**src/rtl/spi_flash_writer.sv**
```systemverilog
`default_nettype none
// +--------------------------------------------------------------------------+
// | spi_flash_writer: WREN / PAGE PROGRAM / RDSR-poll sequencer (SPI mode 0)  |
// | Revision 1.0                                                             |
// +--------------------------------------------------------------------------+
module spi_flash_writer #(
  parameter int DATA_WIDTH = 16,
  parameter int ADDR_WIDTH = 24,
  parameter int CLK_DIV    = 2,
  parameter int CS_GAP     = 2,
  parameter int POLL_LIMIT = 1024
) (
  input  logic                  clk,
  input  logic                  rst_n,
  input  logic                  flash_write_start,
  input  logic [DATA_WIDTH-1:0] flash_write_data,
  input  logic [ADDR_WIDTH-1:0] flash_write_addr,
  output logic                  flash_write_ready,
  output logic                  write_error,
  output logic                  spi_sclk,
  output logic                  spi_cs_n,
  output logic                  spi_mosi,
  input  logic                  spi_miso
);

  localparam int SHW     = 32 + DATA_WIDTH;
  localparam int CNT_MAX = (CLK_DIV > CS_GAP) ? CLK_DIV : CS_GAP;
  localparam int CW      = $clog2(CNT_MAX + 1);
  localparam int HW      = $clog2(2 * SHW + 1);
  localparam int PW      = $clog2(POLL_LIMIT + 1);
  localparam logic [7:0] CMD_WREN = 8'h06;
  localparam logic [7:0] CMD_PP   = 8'h02;
  localparam logic [7:0] CMD_RDSR = 8'h05;

  typedef enum logic [2:0] {
    IDLE, WREN, GAP_A, PROG, GAP_B, POLL, GAP_C, DONE
  } state_t;

  state_t              state_q, state_d;
  logic [CW-1:0]       cnt_q, cnt_d;
  logic [HW-1:0]       half_q, half_d;
  logic [SHW-1:0]      shift_q, shift_d;
  logic [SHW-9:0]      payload_q, payload_d;
  logic [PW-1:0]       poll_cnt_q, poll_cnt_d;
  logic                wip_q, wip_d;
  logic                sclk_q, sclk_d;
  logic                cs_n_q, cs_n_d;
  logic                err_q, err_d;

  logic [23:0]         w_byte_addr;
  logic                w_half_end;
  logic                w_gap_end;
  logic [HW-1:0]       w_last_half;

  // Word address -> byte address, truncated/extended to the 24-bit flash space.
  generate
    if (ADDR_WIDTH >= 24) begin : g_addr_trunc
      logic w_unused_addr;
      assign w_byte_addr   = {flash_write_addr[22:0], 1'b0};
      assign w_unused_addr = &{1'b0, flash_write_addr[ADDR_WIDTH-1:23]};
    end else if (ADDR_WIDTH == 23) begin : g_addr_exact
      assign w_byte_addr = {flash_write_addr, 1'b0};
    end else begin : g_addr_ext
      assign w_byte_addr = {{(23 - ADDR_WIDTH){1'b0}}, flash_write_addr, 1'b0};
    end
  endgenerate

  assign w_half_end  = (cnt_q == CW'(CLK_DIV - 1));
  assign w_gap_end   = (cnt_q == CW'(CS_GAP - 1));
  assign w_last_half = (state_q == WREN) ? HW'(16) :
                       (state_q == PROG) ? HW'(2 * SHW) : HW'(32);

  always_comb begin
    state_d    = state_q;
    cnt_d      = cnt_q;
    half_d     = half_q;
    shift_d    = shift_q;
    payload_d  = payload_q;
    poll_cnt_d = poll_cnt_q;
    wip_d      = wip_q;
    sclk_d     = sclk_q;
    cs_n_d     = cs_n_q;
    err_d      = 1'b0;
    unique case (state_q)
      IDLE: begin
        if (flash_write_start) begin
          payload_d  = {w_byte_addr, flash_write_data};
          shift_d    = {CMD_WREN, {(SHW-8){1'b0}}};
          cnt_d      = '0;
          half_d     = '0;
          poll_cnt_d = '0;
          cs_n_d     = 1'b0;
          state_d    = WREN;
        end
      end
      WREN, PROG, POLL: begin
        if (!w_half_end) begin
          cnt_d = cnt_q + 1'b1;
        end else begin
          cnt_d = '0;
          if (half_q == w_last_half) begin
            // Trailing low half done: release CS and pick the follow-up state.
            cs_n_d = 1'b1;
            sclk_d = 1'b0;
            half_d = '0;
            case (state_q)
              WREN:    state_d = GAP_A;
              PROG:    state_d = GAP_B;
              default: begin
                poll_cnt_d = poll_cnt_q + 1'b1;
                if (!wip_q) begin
                  state_d = DONE;
                end else if (poll_cnt_q == PW'(POLL_LIMIT - 1)) begin
                  err_d   = 1'b1;
                  state_d = DONE;
                end else begin
                  state_d = GAP_C;
                end
              end
            endcase
          end else begin
            half_d = half_q + 1'b1;
            sclk_d = ~half_q[0];
            if (half_q[0]) begin
              shift_d = shift_q << 1;
            end else if (state_q == POLL && half_q >= HW'(16)) begin
              wip_d = spi_miso;
            end
          end
        end
      end
      GAP_A, GAP_B, GAP_C: begin
        if (w_gap_end) begin
          cnt_d  = '0;
          half_d = '0;
          cs_n_d = 1'b0;
          if (state_q == GAP_A) begin
            shift_d = {CMD_PP, payload_q};
            state_d = PROG;
          end else begin
            shift_d = {CMD_RDSR, {(SHW-8){1'b0}}};
            state_d = POLL;
          end
        end else begin
          cnt_d = cnt_q + 1'b1;
        end
      end
      DONE: state_d = IDLE;
    endcase
  end

  always_ff @(posedge clk or negedge rst_n) begin
    if (!rst_n) begin
      state_q    <= IDLE;
      cnt_q      <= '0;
      half_q     <= '0;
      shift_q    <= '0;
      payload_q  <= '0;
      poll_cnt_q <= '0;
      wip_q      <= 1'b0;
      sclk_q     <= 1'b0;
      cs_n_q     <= 1'b1;
      err_q      <= 1'b0;
    end else begin
      state_q    <= state_d;
      cnt_q      <= cnt_d;
      half_q     <= half_d;
      shift_q    <= shift_d;
      payload_q  <= payload_d;
      poll_cnt_q <= poll_cnt_d;
      wip_q      <= wip_d;
      sclk_q     <= sclk_d;
      cs_n_q     <= cs_n_d;
      err_q      <= err_d;
    end
  end

  assign flash_write_ready = (state_q == IDLE);
  assign write_error       = err_q;
  assign spi_sclk          = sclk_q;
  assign spi_cs_n          = cs_n_q;
  assign spi_mosi          = shift_q[SHW-1];

endmodule
`default_nettype wire
```
**config.mk**
```make
export PLATFORM = asap7
export DESIGN_NAME = spi_flash_writer
export DESIGN_NICKNAME = d
export VERILOG_FILES = /design/src/rtl/spi_flash_writer.sv
export SDC_FILE = /design/constraint.sdc
export NUM_CORES = 1
export LEC_CHECK = 0
export ABC_CLOCK_PERIOD_IN_PS = 620
export BUFFER_PORTS_ARGS = -buffer_cell BUFx4_ASAP7_75t_R
export CAP_MARGIN = 40
export CELL_PAD_IN_SITES_DETAIL_PLACEMENT = 2
export CELL_PAD_IN_SITES_GLOBAL_PLACEMENT = 2
export CORE_MARGIN = 1
export CORE_UTILIZATION = 35
export CORNER = BC
export CTS_BUF_LIST = BUFx2_ASAP7_75t_R BUFx4_ASAP7_75t_R BUFx8_ASAP7_75t_R
export DETAILED_ROUTE_END_ITERATION = 10
export PLACE_DENSITY_LB_ADDON = 0.1
export SETUP_SLACK_MARGIN = 10.0
export SYNTH_ARGS = -nofsm -noshare
export SYNTH_HDL_FRONTEND = slang
export SYNTH_SLANG_ARGS = --single-unit
export TNS_END_PERCENT = 50
```
**constraint.sdc**
```tcl
# times in ps, capacitances in fF
create_clock -name clk -period 620 [get_ports clk]
set_clock_uncertainty 5 [all_clocks]
set_input_delay 62 -clock clk [delete_from_list [all_inputs] [get_ports clk]]
set_output_delay 62 -clock clk [all_outputs]
set_load 10 [all_outputs]
```
==> flow_metrics.py, run 1 <==
metrics = {
    "clock_tree": {
        "htree_levels": 4,
        "cts_tree": "built",
        "cts_setup_buffers": 0,
        "clkTransAtPathRegs_ps": 12,
        "cts_buffers": 17,
        "clk_latency_ps": 57,
        "cts.hold.buffers_added": 0,
        "cts-root-buf": "BUFx4",
        "clock_sink_count": 114,
        "cts.repair.resized": 0,
        "cts_max_path_buffers": 2,
    },
    "pwr": {
        "p_per_area_nw_per_um2": 12500,
        "leakage_nw": 48.2,
        "p_clk_share_pct": 21.9,
        "p_total_mw": 1.24,
        "sequentialPowerShare_pct": 43.4,
        "p_int_mw": 0.788,
        "p_sw_mw": 0.448,
        "power_frac_comb_pct": 34.7,
        "ir_worst_vdd_mv": 2.39,
        "swShare_pct": 36.2,
    },
    "floorplan": {
        "pin_count": 49,
        "core-area_um2": 232,
        "die_y_um": 17.4,
        "dieWidth_um": 17.4,
        "start_util_pct": 35.8,
        "placementRows": 56,
        "die_area_um2": 302,
    },
    "timing": {
        "tightest_slew_ps": 162,
        "relSlewSlack_pct": 49.5,
        "rsz0062_at_grt": "false",
        "fmax_mhz": 2770,
        "slew_violations": 0,
        "layout_min_cycle_time_ps": 361,
        "fin_setup_tns_ps": 0,
        "fin_crit_sh_pct": 58.1,
        "hold_viol": 0,
        "setup_viol": 0,
    },
    "yosys": {
        "ys_seq_area_share_pct": 52.1,
        "syn_inst": 531,
        "ys.warnings.count": 1,
        "ys_async_sr_fraction_pct": 100,
        "syn_avg_cell_area_um2": 0.156,
        "synth_ff_type": "DFFASRHQNx1",
        "syn_area_um2": 82.9,
        "synth.distinct_cells": 31,
        "synth-seq-cells": 114,
    },
    "drt": {
        "initialDrtViolationCount": 163,
        "antenna_left": 0,
        "drt_pre_antenna_iters": 3,
        "routed-via-count": 5658,
        "vias_per_cell": 7.02,
        "drc": 0,
        "wire_per_inst_um": 2.14,
        "totalWireLength_um": 1720,
    },
    "critical_path": {
        "startpoint": "state_q[1]",
        "regToRegSetupSlack_ps": 259,
        "worstPathRequired_ps": 655,
        "cp-end-kind": "flop",
        "r2r_cells": 6,
        "crit_path_start_kind": "flop",
        "reg2reg_from": "state_q[1]",
        "crit_arrival_ps": 396,
        "critPathMaxFanout": 24,
        "worst-setup-path-type": "flop to flop",
    },
    "cells_and_area": {
        "drive_gt1_share_pct": 24.4,
        "layout.nets": 725,
        "diodes": 0,
        "syn2layout_area_growth_pct": 18.9,
    },
    "global_routing": {
        "grt_pass1_wl_um": 2790,
        "grt_max_degree": 50,
        "gr-total-overflow": 0,
        "grt_pass1_vias": 5693,
        "grtUsageTotal_pct": 7.09,
    },
    "worst_hold_path": {
        "hold_class": "input port to asynchronous set/reset pin",
    },
    "run": {
        "max_cap_viol_count": 0,
    },
    "place": {
        "gp_congestion": 0.535,
        "dp_hpwl_um": 1180,
        "io_buffers": 47,
    },
    "run_status": {
        "status": "complete, no violations",
    },
}
worst max-delay path: stages, from the launching register on:
cell and delay [ps]:
DFFASRHQNx1 83, NOR2x1 31, OR3x1 24, AO221x2 37, AO21x1 75, BUFx3 56, AOI21x1 17
flip-flops by register name, indices dropped and copies added (netlist names):
signal       flops
shift_q         48
spi_cs_n         1
half_q           7
cnt_q            2
spi_sclk         1
wip_q            1
write_error      1
state_q          3
poll_cnt_q      11
payload_q       39
power by group through the flow:
stage / sequential, mW / combinational [mW] / clock (mW)
CTS: 0.538 / 0.431 / 0.275
global placement: 0.544 / 0.407 / 0
detailed placement: 0.543 / 0.429 / 0
floorplan: 0.519 / 0.399 / 0
global route: 0.545 / 0.451 / 0.284
finish: 0.537 / 0.428 / 0.271
synthesized netlist by cell type (2+ instances only):
cell type	number	area, µm²
AND2x2	8	0.700
AND2x4	2	0.292
AND3x1	10	0.875
AND4x1	5	0.510
AO21x1	59	5.16
AO221x1	3	0.437
AO22x1	2	0.262
AOI21x1	46	5.37
BUFx2	29	2.11
BUFx3	2	0.175
BUFx6f	9	1.31
DFFASRHQNx1	114	43.2
INVx1	31	1.36
NAND2x1	14	1.22
NOR2x1	48	4.20
OA211x2	48	5.60
OA21x2	10	1.02
OAI21x1	6	0.700
OAI22x1	6	0.875
OR2x2	8	0.700
OR3x1	53	4.64
OR4x1	6	0.612
OR5x1	4	0.467
layout by cell type (no fill, tap or decap), drive strengths merged, types with 8 or more instances in the layout:
cell type / instances
BUF: 79
NAND2: 14
DFFASRHQN: 114
AO21: 59
TIEHI: 114
OR2: 8
NOR2: 48
OA21: 10
AND3: 10
OA211: 48
OR3: 53
INV: 43
AND2: 10
AOI21: 46
cell families (layout without fill, tap and decap cells):
group                     count (synthesis)  count (layout)  share of synthesized area [%]
other                                     1             114                         0.0528
xor gates and xnor gates                  2               2                          0.405
buffers and inverters                    72             122                           6.12
AOI/OAI and AO/OA                       183             183                           24.0
and+or+nand+nor                         159             159                           17.3
DFF                                     114             114                           52.1
worst paths after layout:
path	to
max	shift_q[9]
min	half_q[6]
max reg2reg	shift_q[9]
min reg2reg	shift_q[0]
max in group asynchronous	poll_cnt_q[6]
min in group clk	payload_q[27]
stage by stage:
step	hold slack, ps	area (µm²)	cells	setup slack (ps)	util [%]
global placement	32.9	92.5	766	213	39.9
detailed placement	32.9	94.3	774	265	40.7
floorplan	31.2	87.8	644	377	-
finish	14.0	98.6	806	259	42.5
global route	12.3	98.6	806	247	42.5
CTS	14.0	98.6	806	262	42.5
per-layer routing:
layer | routed length (µm) | vias up | track usage [%] | part of all wire, %
M1 | - | 2067 | - | -
M2 | 730 | 3390 | 16.1 | 42
M3 | 882 | 161 | 14.6 | 51
M4 | 68 | 40 | 1.93 | 3.9
M5 | 42 | 0 | 2.05 | 2.4
M6 | 0 | 0 | 0 | 0
M7 | 0 | - | 0 | 0
layout make-up:
type / count / area, µm²
fillers: 1344 / 133
flip-flops and latches: 114 / 43.2
multi-input cells: 344 / 34.6
repair buffers: 59 / 6.90
tie cells: 114 / 4.99
clock buffers: 20 / 3.32
well taps: 112 / 3.27
inverters: 31 / 1.36
clock inverters: 12 / 0.977
Note: power is estimated with default switching activity, not from simulation.
==> inputs of run 2 (changes only) <==
--- a/config.mk
+++ b/config.mk
@@ -5,7 +5,7 @@
 export SDC_FILE = /design/constraint.sdc
 export NUM_CORES = 1
 export LEC_CHECK = 0
-export ABC_CLOCK_PERIOD_IN_PS = 620
+export ABC_CLOCK_PERIOD_IN_PS = 370
 export BUFFER_PORTS_ARGS = -buffer_cell BUFx4_ASAP7_75t_R
 export CAP_MARGIN = 40
 export CELL_PAD_IN_SITES_DETAIL_PLACEMENT = 2
==> constraint.sdc (replaced) <==
# times in ps, capacitances in fF
create_clock -name clk -period 370 [get_ports clk]
set_clock_uncertainty 5 [all_clocks]
set_input_delay 37 -clock clk [delete_from_list [all_inputs] [get_ports clk]]
set_output_delay 37 -clock clk [all_outputs]
set_load 10 [all_outputs]
==> run 2 against run 1 <==
Against the previous run:
- the run now ends with hold timing unresolved
- die area did not move
- global-route usage rose by 0.27 points
- worst hold slack got worse by 23 ps
- critical path type unchanged
- sequential power rose by 67%
==> flow_metrics.py, run 2 (synthesized netlist as in run 1, its figures left out) <==
metrics = {
    "timing": {
        "tightest_slew_ps": 232,
        "rsz0062_at_grt": "false",
        "fin_setup_tns_ps": 0,
        "relSlewSlack_pct": 27.5,
        "fin_crit_sh_pct": 81.7,
        "layout_min_cycle_time_ps": 302,
        "setup_viol": 0,
        "hold_ws_ps": -8.84,
        "fin_ws_ps": 67.7,
        "slew_violations": 0,
        "fmax_mhz": 3310,
        "hold_viol": 12,
    },
    "clock_tree": {
        "cts.hold.buffers_added": 40,
        "cts-root-buf": "BUFx4",
        "cts_tree": "built",
        "cts_max_path_buffers": 2,
        "clk_latency_ps": 59,
        "htree_levels": 4,
        "cts_buffers": 17,
        "cts.repair.resized": 0,
        "clkTransAtPathRegs_ps": 12,
        "cts_setup_buffers": 0,
        "clock_sink_count": 114,
    },
    "critical_path": {
        "crit_chain": "INVx1 > AO221x2 > AO21x1 > BUFx6f > AOI21x1",
        "r2r_cells": 5,
        "worstPathRequired_ps": 407,
        "critPathMaxFanout": 22,
        "crit_path_start_kind": "flop",
        "path_buf_inv": 2,
        "slowest_stage": "DFFASRHQNx1",
        "reg2reg_from": "state_q[2]",
        "crit_family": "compound AO/OA/AOI/OAI gates",
        "max_stage_delay_ps": 74,
        "cp-end-kind": "flop",
        "crit_arrival_ps": 339,
        "reg2reg_to": "shift_q[12]",
        "regToRegSetupSlack_ps": 68,
        "worst-setup-path-type": "flop to flop",
    },
    "run": {
        "max_cap_viol_count": 0,
    },
    "global_routing": {
        "grt_pass1_wl_um": 2910,
        "top_usage_layer": "M2",
        "grt_max_degree": 92,
        "grt_pass1_vias": 5861,
        "gr-total-overflow": 0,
        "grt_use_m4_pct": 2.15,
        "use_m2_pct": 16.7,
        "grtUsageTotal_pct": 7.35,
        "m3_usage_pct": 15.0,
    },
    "drt": {
        "wire_per_inst_um": 2.06,
        "antenna_left": 0,
        "drc": 0,
        "drt_pre_antenna_iters": 3,
        "routed-via-count": 5803,
        "initialDrtViolationCount": 177,
        "totalWireLength_um": 1770,
        "vias_per_cell": 6.76,
    },
    "place": {
        "post-place-ws_ps": 71.9,
        "io_buffers": 47,
        "dp_hpwl_um": 1140,
        "gp_congestion": 0.539,
    },
    "run_status": {
        "violations": "hold timing",
        "status": "finished with violations",
    },
    "cells_and_area": {
        "layout.nets": 777,
        "drive_gt1_share_pct": 29.6,
        "final_cell_mix": "DFFASRHQNx1 (114), TIEHIx1 (114), AO21x1 (59)",
        "largest_reg_flops": 48,
        "largest-register": "shift_q",
        "top_regs": "shift_q: 48 flops, payload_q: 39 flops, poll_cnt_q: 11 flops",
        "syn2layout_area_growth_pct": 22.3,
        "diodes": 0,
    },
    "floorplan": {
        "start_util_pct": 35.8,
        "placementRows": 56,
        "core-area_um2": 232,
        "die_y_um": 17.4,
        "dieWidth_um": 17.4,
        "die_area_um2": 302,
        "pin_count": 49,
    },
    "pwr": {
        "leakage_nw": 48.9,
        "ir_worst_vdd_mv": 4.48,
        "p_per_area_nw_per_um2": 20300,
        "p_total_mw": 2.06,
    },
    "worst_hold_path": {
        "hold_class": "input port to asynchronous set/reset pin",
    },
}
-- run 2: how the worst max path moves through the flow --
stage / startpoint / end / slack (ps) / cells after the start
2_1_floorplan: state_q[1] / half_q[6] / 127 / 9
3_3_place_gp: state_q[1] / half_q[1] / 74 / 6
3_5_place_dp: state_q[1] / half_q[1] / 72 / 6
4_1_cts: state_q[2] / shift_q[13] / 69 / 5
5_1_grt: state_q[2] / shift_q[11] / 57 / 5
6_report: state_q[2] / shift_q[12] / 68 / 5
-- run 2: stage by stage --
stage	area, µm²	utilization, %	cells
floorplan	87.8	-	644
global placement	93.4	40.3	774
detailed placement	93.4	40.3	774
CTS	100	43.3	846
global route	101	43.7	858
finish	101	43.7	858
-- run 2: layer usage --
layer | part of all wire, % | vias to the layer above | wire (µm)
M3 | 52 | 177 | 913
M2 | 41 | 3410 | 729
M7 | 0 | - | 0
M1 | - | 2171 | -
M6 | 0 | 0 | 0
M4 | 4.8 | 45 | 85
M5 | 2.4 | 0 | 42
-- run 2: power by group --
part           leakage, nW  switching [mW]  internal [mW]
Clock                 3.47           0.206          0.239
Combinational         32.1           0.372          0.345
Sequential            13.3           0.171          0.724
Total                 48.9           0.749           1.31
-- run 2: layout make-up --
class	instances	area, µm²
Sequential cell	114	43.2
Clock inverter	12	0.991
Multi-Input combinational cell	344	34.6
Tie cell	114	4.99
Fill cell	1453	131
Timing Repair Buffer	111	9.75
Tap cell	112	3.27
Clock buffer	20	3.22
Inverter	31	1.36
==> inputs of run 3 (changes only) <==
--- a/config.mk
+++ b/config.mk
@@ -5,7 +5,8 @@
 export SDC_FILE = /design/constraint.sdc
 export NUM_CORES = 1
 export LEC_CHECK = 0
-export ABC_CLOCK_PERIOD_IN_PS = 370
+export ABC_AREA = 1
+export ABC_CLOCK_PERIOD_IN_PS = 280
 export BUFFER_PORTS_ARGS = -buffer_cell BUFx4_ASAP7_75t_R
 export CAP_MARGIN = 40
 export CELL_PAD_IN_SITES_DETAIL_PLACEMENT = 2
==> constraint.sdc (replaced) <==
# times in ps, capacitances in fF
create_clock -name clk -period 280 [get_ports clk]
set_clock_uncertainty 5 [all_clocks]
set_input_delay 28 -clock clk [delete_from_list [all_inputs] [get_ports clk]]
set_output_delay 28 -clock clk [all_outputs]
set_load 10 [all_outputs]
==> run 3 against run 2 <==
Against the previous run:
- the flow now finishes without violations
- non-clock buffer count rose by 52
- largest power group is now combinational logic
- utilization rose by 1.5 points
- clock-buffer cell count rose by 1
- clock power rose by 39%
- flip-flop and latch count did not move
- first-iteration DRC count fell by 38%
- global-route usage rose by 0.23 points
- sequential power rose by 34%
- highest routed layer unchanged
- critical endpoint unchanged
==> flow_metrics.py, run 3 <==
metrics = {
    "yosys": {
        "yosysMostFrequentCell": "INVx1",
        "ys_async_sr_fraction_pct": 100,
        "synth_ff_type": "DFFASRHQNx1",
        "ys.warnings.count": 1,
        "yosysTopAreaCell": "DFFASRHQNx1",
        "syn_area_um2": 91.4,
        "synth-seq-cells": 114,
        "ys_seq_area_share_pct": 47.3,
        "synthTopCellsByCount": "INVx1 (119), DFFASRHQNx1 (114), NOR2x1 (111)",
        "synth_area_leaders": "DFFASRHQNx1 (47%), NOR2x1 (11%), AOI21x1 (8.0%)",
        "synth_top_area_share_pct": 47.3,
        "syn_avg_cell_area_um2": 0.140,
        "syn_inst": 653,
        "synth.distinct_cells": 28,
    },
    "critical_path": {
        "startpoint": "state_q[0]",
        "r2r_cells": 8,
        "worst-setup-path-type": "flop to flop",
        "regToRegSetupSlack_ps": 23,
        "reg2reg_to": "shift_q[12]",
        "crit_arrival_ps": 294,
        "reg2reg_from": "state_q[0]",
        "critPathMaxFanout": 34,
        "cp-end-kind": "flop",
        "worstPathRequired_ps": 317,
        "crit_path_start_kind": "flop",
    },
    "pwr": {
        "ir_worst_vdd_mv": 9.29,
        "leakage_nw": 53.7,
        "p_per_area_nw_per_um2": 35400,
    },
    "clock_tree": {
        "cts_buffers": 17,
        "clkTransAtPathRegs_ps": 14,
        "cts_max_path_buffers": 2,
        "cts-root-buf": "BUFx4",
        "clock_sink_count": 114,
        "htree_levels": 4,
        "cts_tree": "built",
        "clk_latency_ps": 58,
    },
    "timing": {
        "rsz0062_at_grt": "false",
        "layout_min_cycle_time_ps": 257,
        "fmax_mhz": 3890,
        "slew_violations": 0,
        "relSlewSlack_pct": 62.7,
        "tightest_slew_ps": 119,
        "hold_viol": 0,
        "setup_viol": 0,
        "fin_crit_sh_pct": 91.9,
        "fin_setup_tns_ps": 0,
    },
    "run": {
        "max_cap_viol_count": 0,
    },
    "global_routing": {
        "top_usage_layer": "M2",
        "grt_pass1_wl_um": 3220,
        "grt_max_degree": 37,
        "gr-total-overflow": 0,
        "grt_pass1_vias": 6664,
        "grtUsageTotal_pct": 7.58,
        "grt_use_m4_pct": 2.16,
        "m3_usage_pct": 16.2,
        "use_m2_pct": 16.9,
    },
    "cells_and_area": {
        "final_cell_mix": "INVx1 (117), DFFASRHQNx1 (114), TIEHIx1 (114)",
        "top_regs": "shift_q: 48 flops, payload_q: 39 flops, poll_cnt_q: 11 flops",
        "syn2layout_area_growth_pct": 26.6,
        "final_common_cell": "INVx1",
        "layout.nets": 955,
        "largest_reg_flops": 48,
        "final_util_pct": 45.2,
        "drive_gt1_share_pct": 24.1,
        "largest-register": "shift_q",
        "diodes": 0,
    },
    "drt": {
        "antenna_left": 0,
        "wire_per_inst_um": 1.87,
        "drc": 0,
        "vias_per_cell": 6.07,
        "wl_m4_um": 88,
        "m3WireLength_um": 1030,
        "drt_pre_antenna_iters": 4,
        "totalWireLength_um": 1940,
        "routed-via-count": 6330,
        "wl_m2_um": 796,
        "initialDrtViolationCount": 109,
    },
    "floorplan": {
        "start_util_pct": 35.7,
        "pin_count": 49,
        "die_y_um": 18.2,
        "core-area_um2": 256,
        "die_area_um2": 330,
        "placementRows": 59,
        "dieWidth_um": 18.2,
    },
    "worst_hold_path": {
        "hold_start": "flash_write_data[12]",
        "hold_end": "payload_q[12]",
        "hold_depth": 4,
        "hold_class": "input port to flop",
    },
    "place": {
        "gp_congestion": 0.535,
        "io_buffers": 47,
        "dp_hpwl_um": 1300,
    },
    "run_status": {
        "status": "complete, no violations",
    },
}
-- run 3: cell type report --
cell class | count | area, µm²
repair buffers | 163 | 14.4
multi-input cells | 380 | 39.9
clock inverters | 11 | 0.933
fillers | 1673 | 141
well taps | 118 | 3.44
flip-flops and latches | 114 | 43.2
clock buffers | 21 | 3.50
tie cells | 114 | 4.99
inverters | 121 | 5.38
-- run 3: cell families after synthesis --
family                 after synthesis  synth area share [%]
other                                1                0.0478
AO/OA/AOI/OAI                      197                  24.4
buffers and inverters              158                  9.11
flip-flops                         114                  47.3
AND/OR/NAND/NOR                    181                  18.8
XOR/XNOR                             2                 0.351
-- run 3: worst max path at each step --
stage	to
floorplan	shift_q[20]
global placement	shift_q[11]
detailed placement	shift_q[9]
CTS	shift_q[12]
global route	shift_q[38]
finish	shift_q[12]
-- run 3: worst max-delay path, cell delays in order (launching register included) --
cell	delay (ps)
DFFASRHQNx1	52
BUFx6f	20
INVx4	10
OAI21x1	17
INVx2	13
BUFx6f	20
BUFx3	43
AOI22x1	16
AOI21x1	11
-- run 3: power breakdown --
group	leakage (nW)	internal (mW)	switching, mW	total (mW)
Sequential	13.0	1.02	0.174	1.20
Clock	3.70	0.343	0.277	0.620
Combinational	37.0	0.850	1.43	2.28
-- run 3: what timing repair did --
item,in CTS,in global routing
setup endpoints to repair,0,37
setup buffers,0,6
endpoints found under the hold margin,87,0
resized for setup,0,1
hold buffers,85,0
-- run 3: layer usage --
metal  part of all wire [%]  up-vias
M6                        0        0
M1                        -     2487
M4                      4.5       35
M7                        0        -
M2                       41     3640
M3                       53      168
M5                      1.6        0
-- run 3: stage by stage --
stage,worst slack (ps),hold slack (ps),cell area (µm²),cells,power (mW)
2_1_floorplan,33.8,-2.79,96.4,766,3.17
4_1_cts,10.7,3.03,115,1036,4.09
5_1_grt,13.8,1.28,116,1042,4.27
3_3_place_gp,16.6,32.4,104,919,3.40
3_5_place_dp,13.8,32.6,104,919,3.44
6_report,22.8,4.99,116,1042,4.10
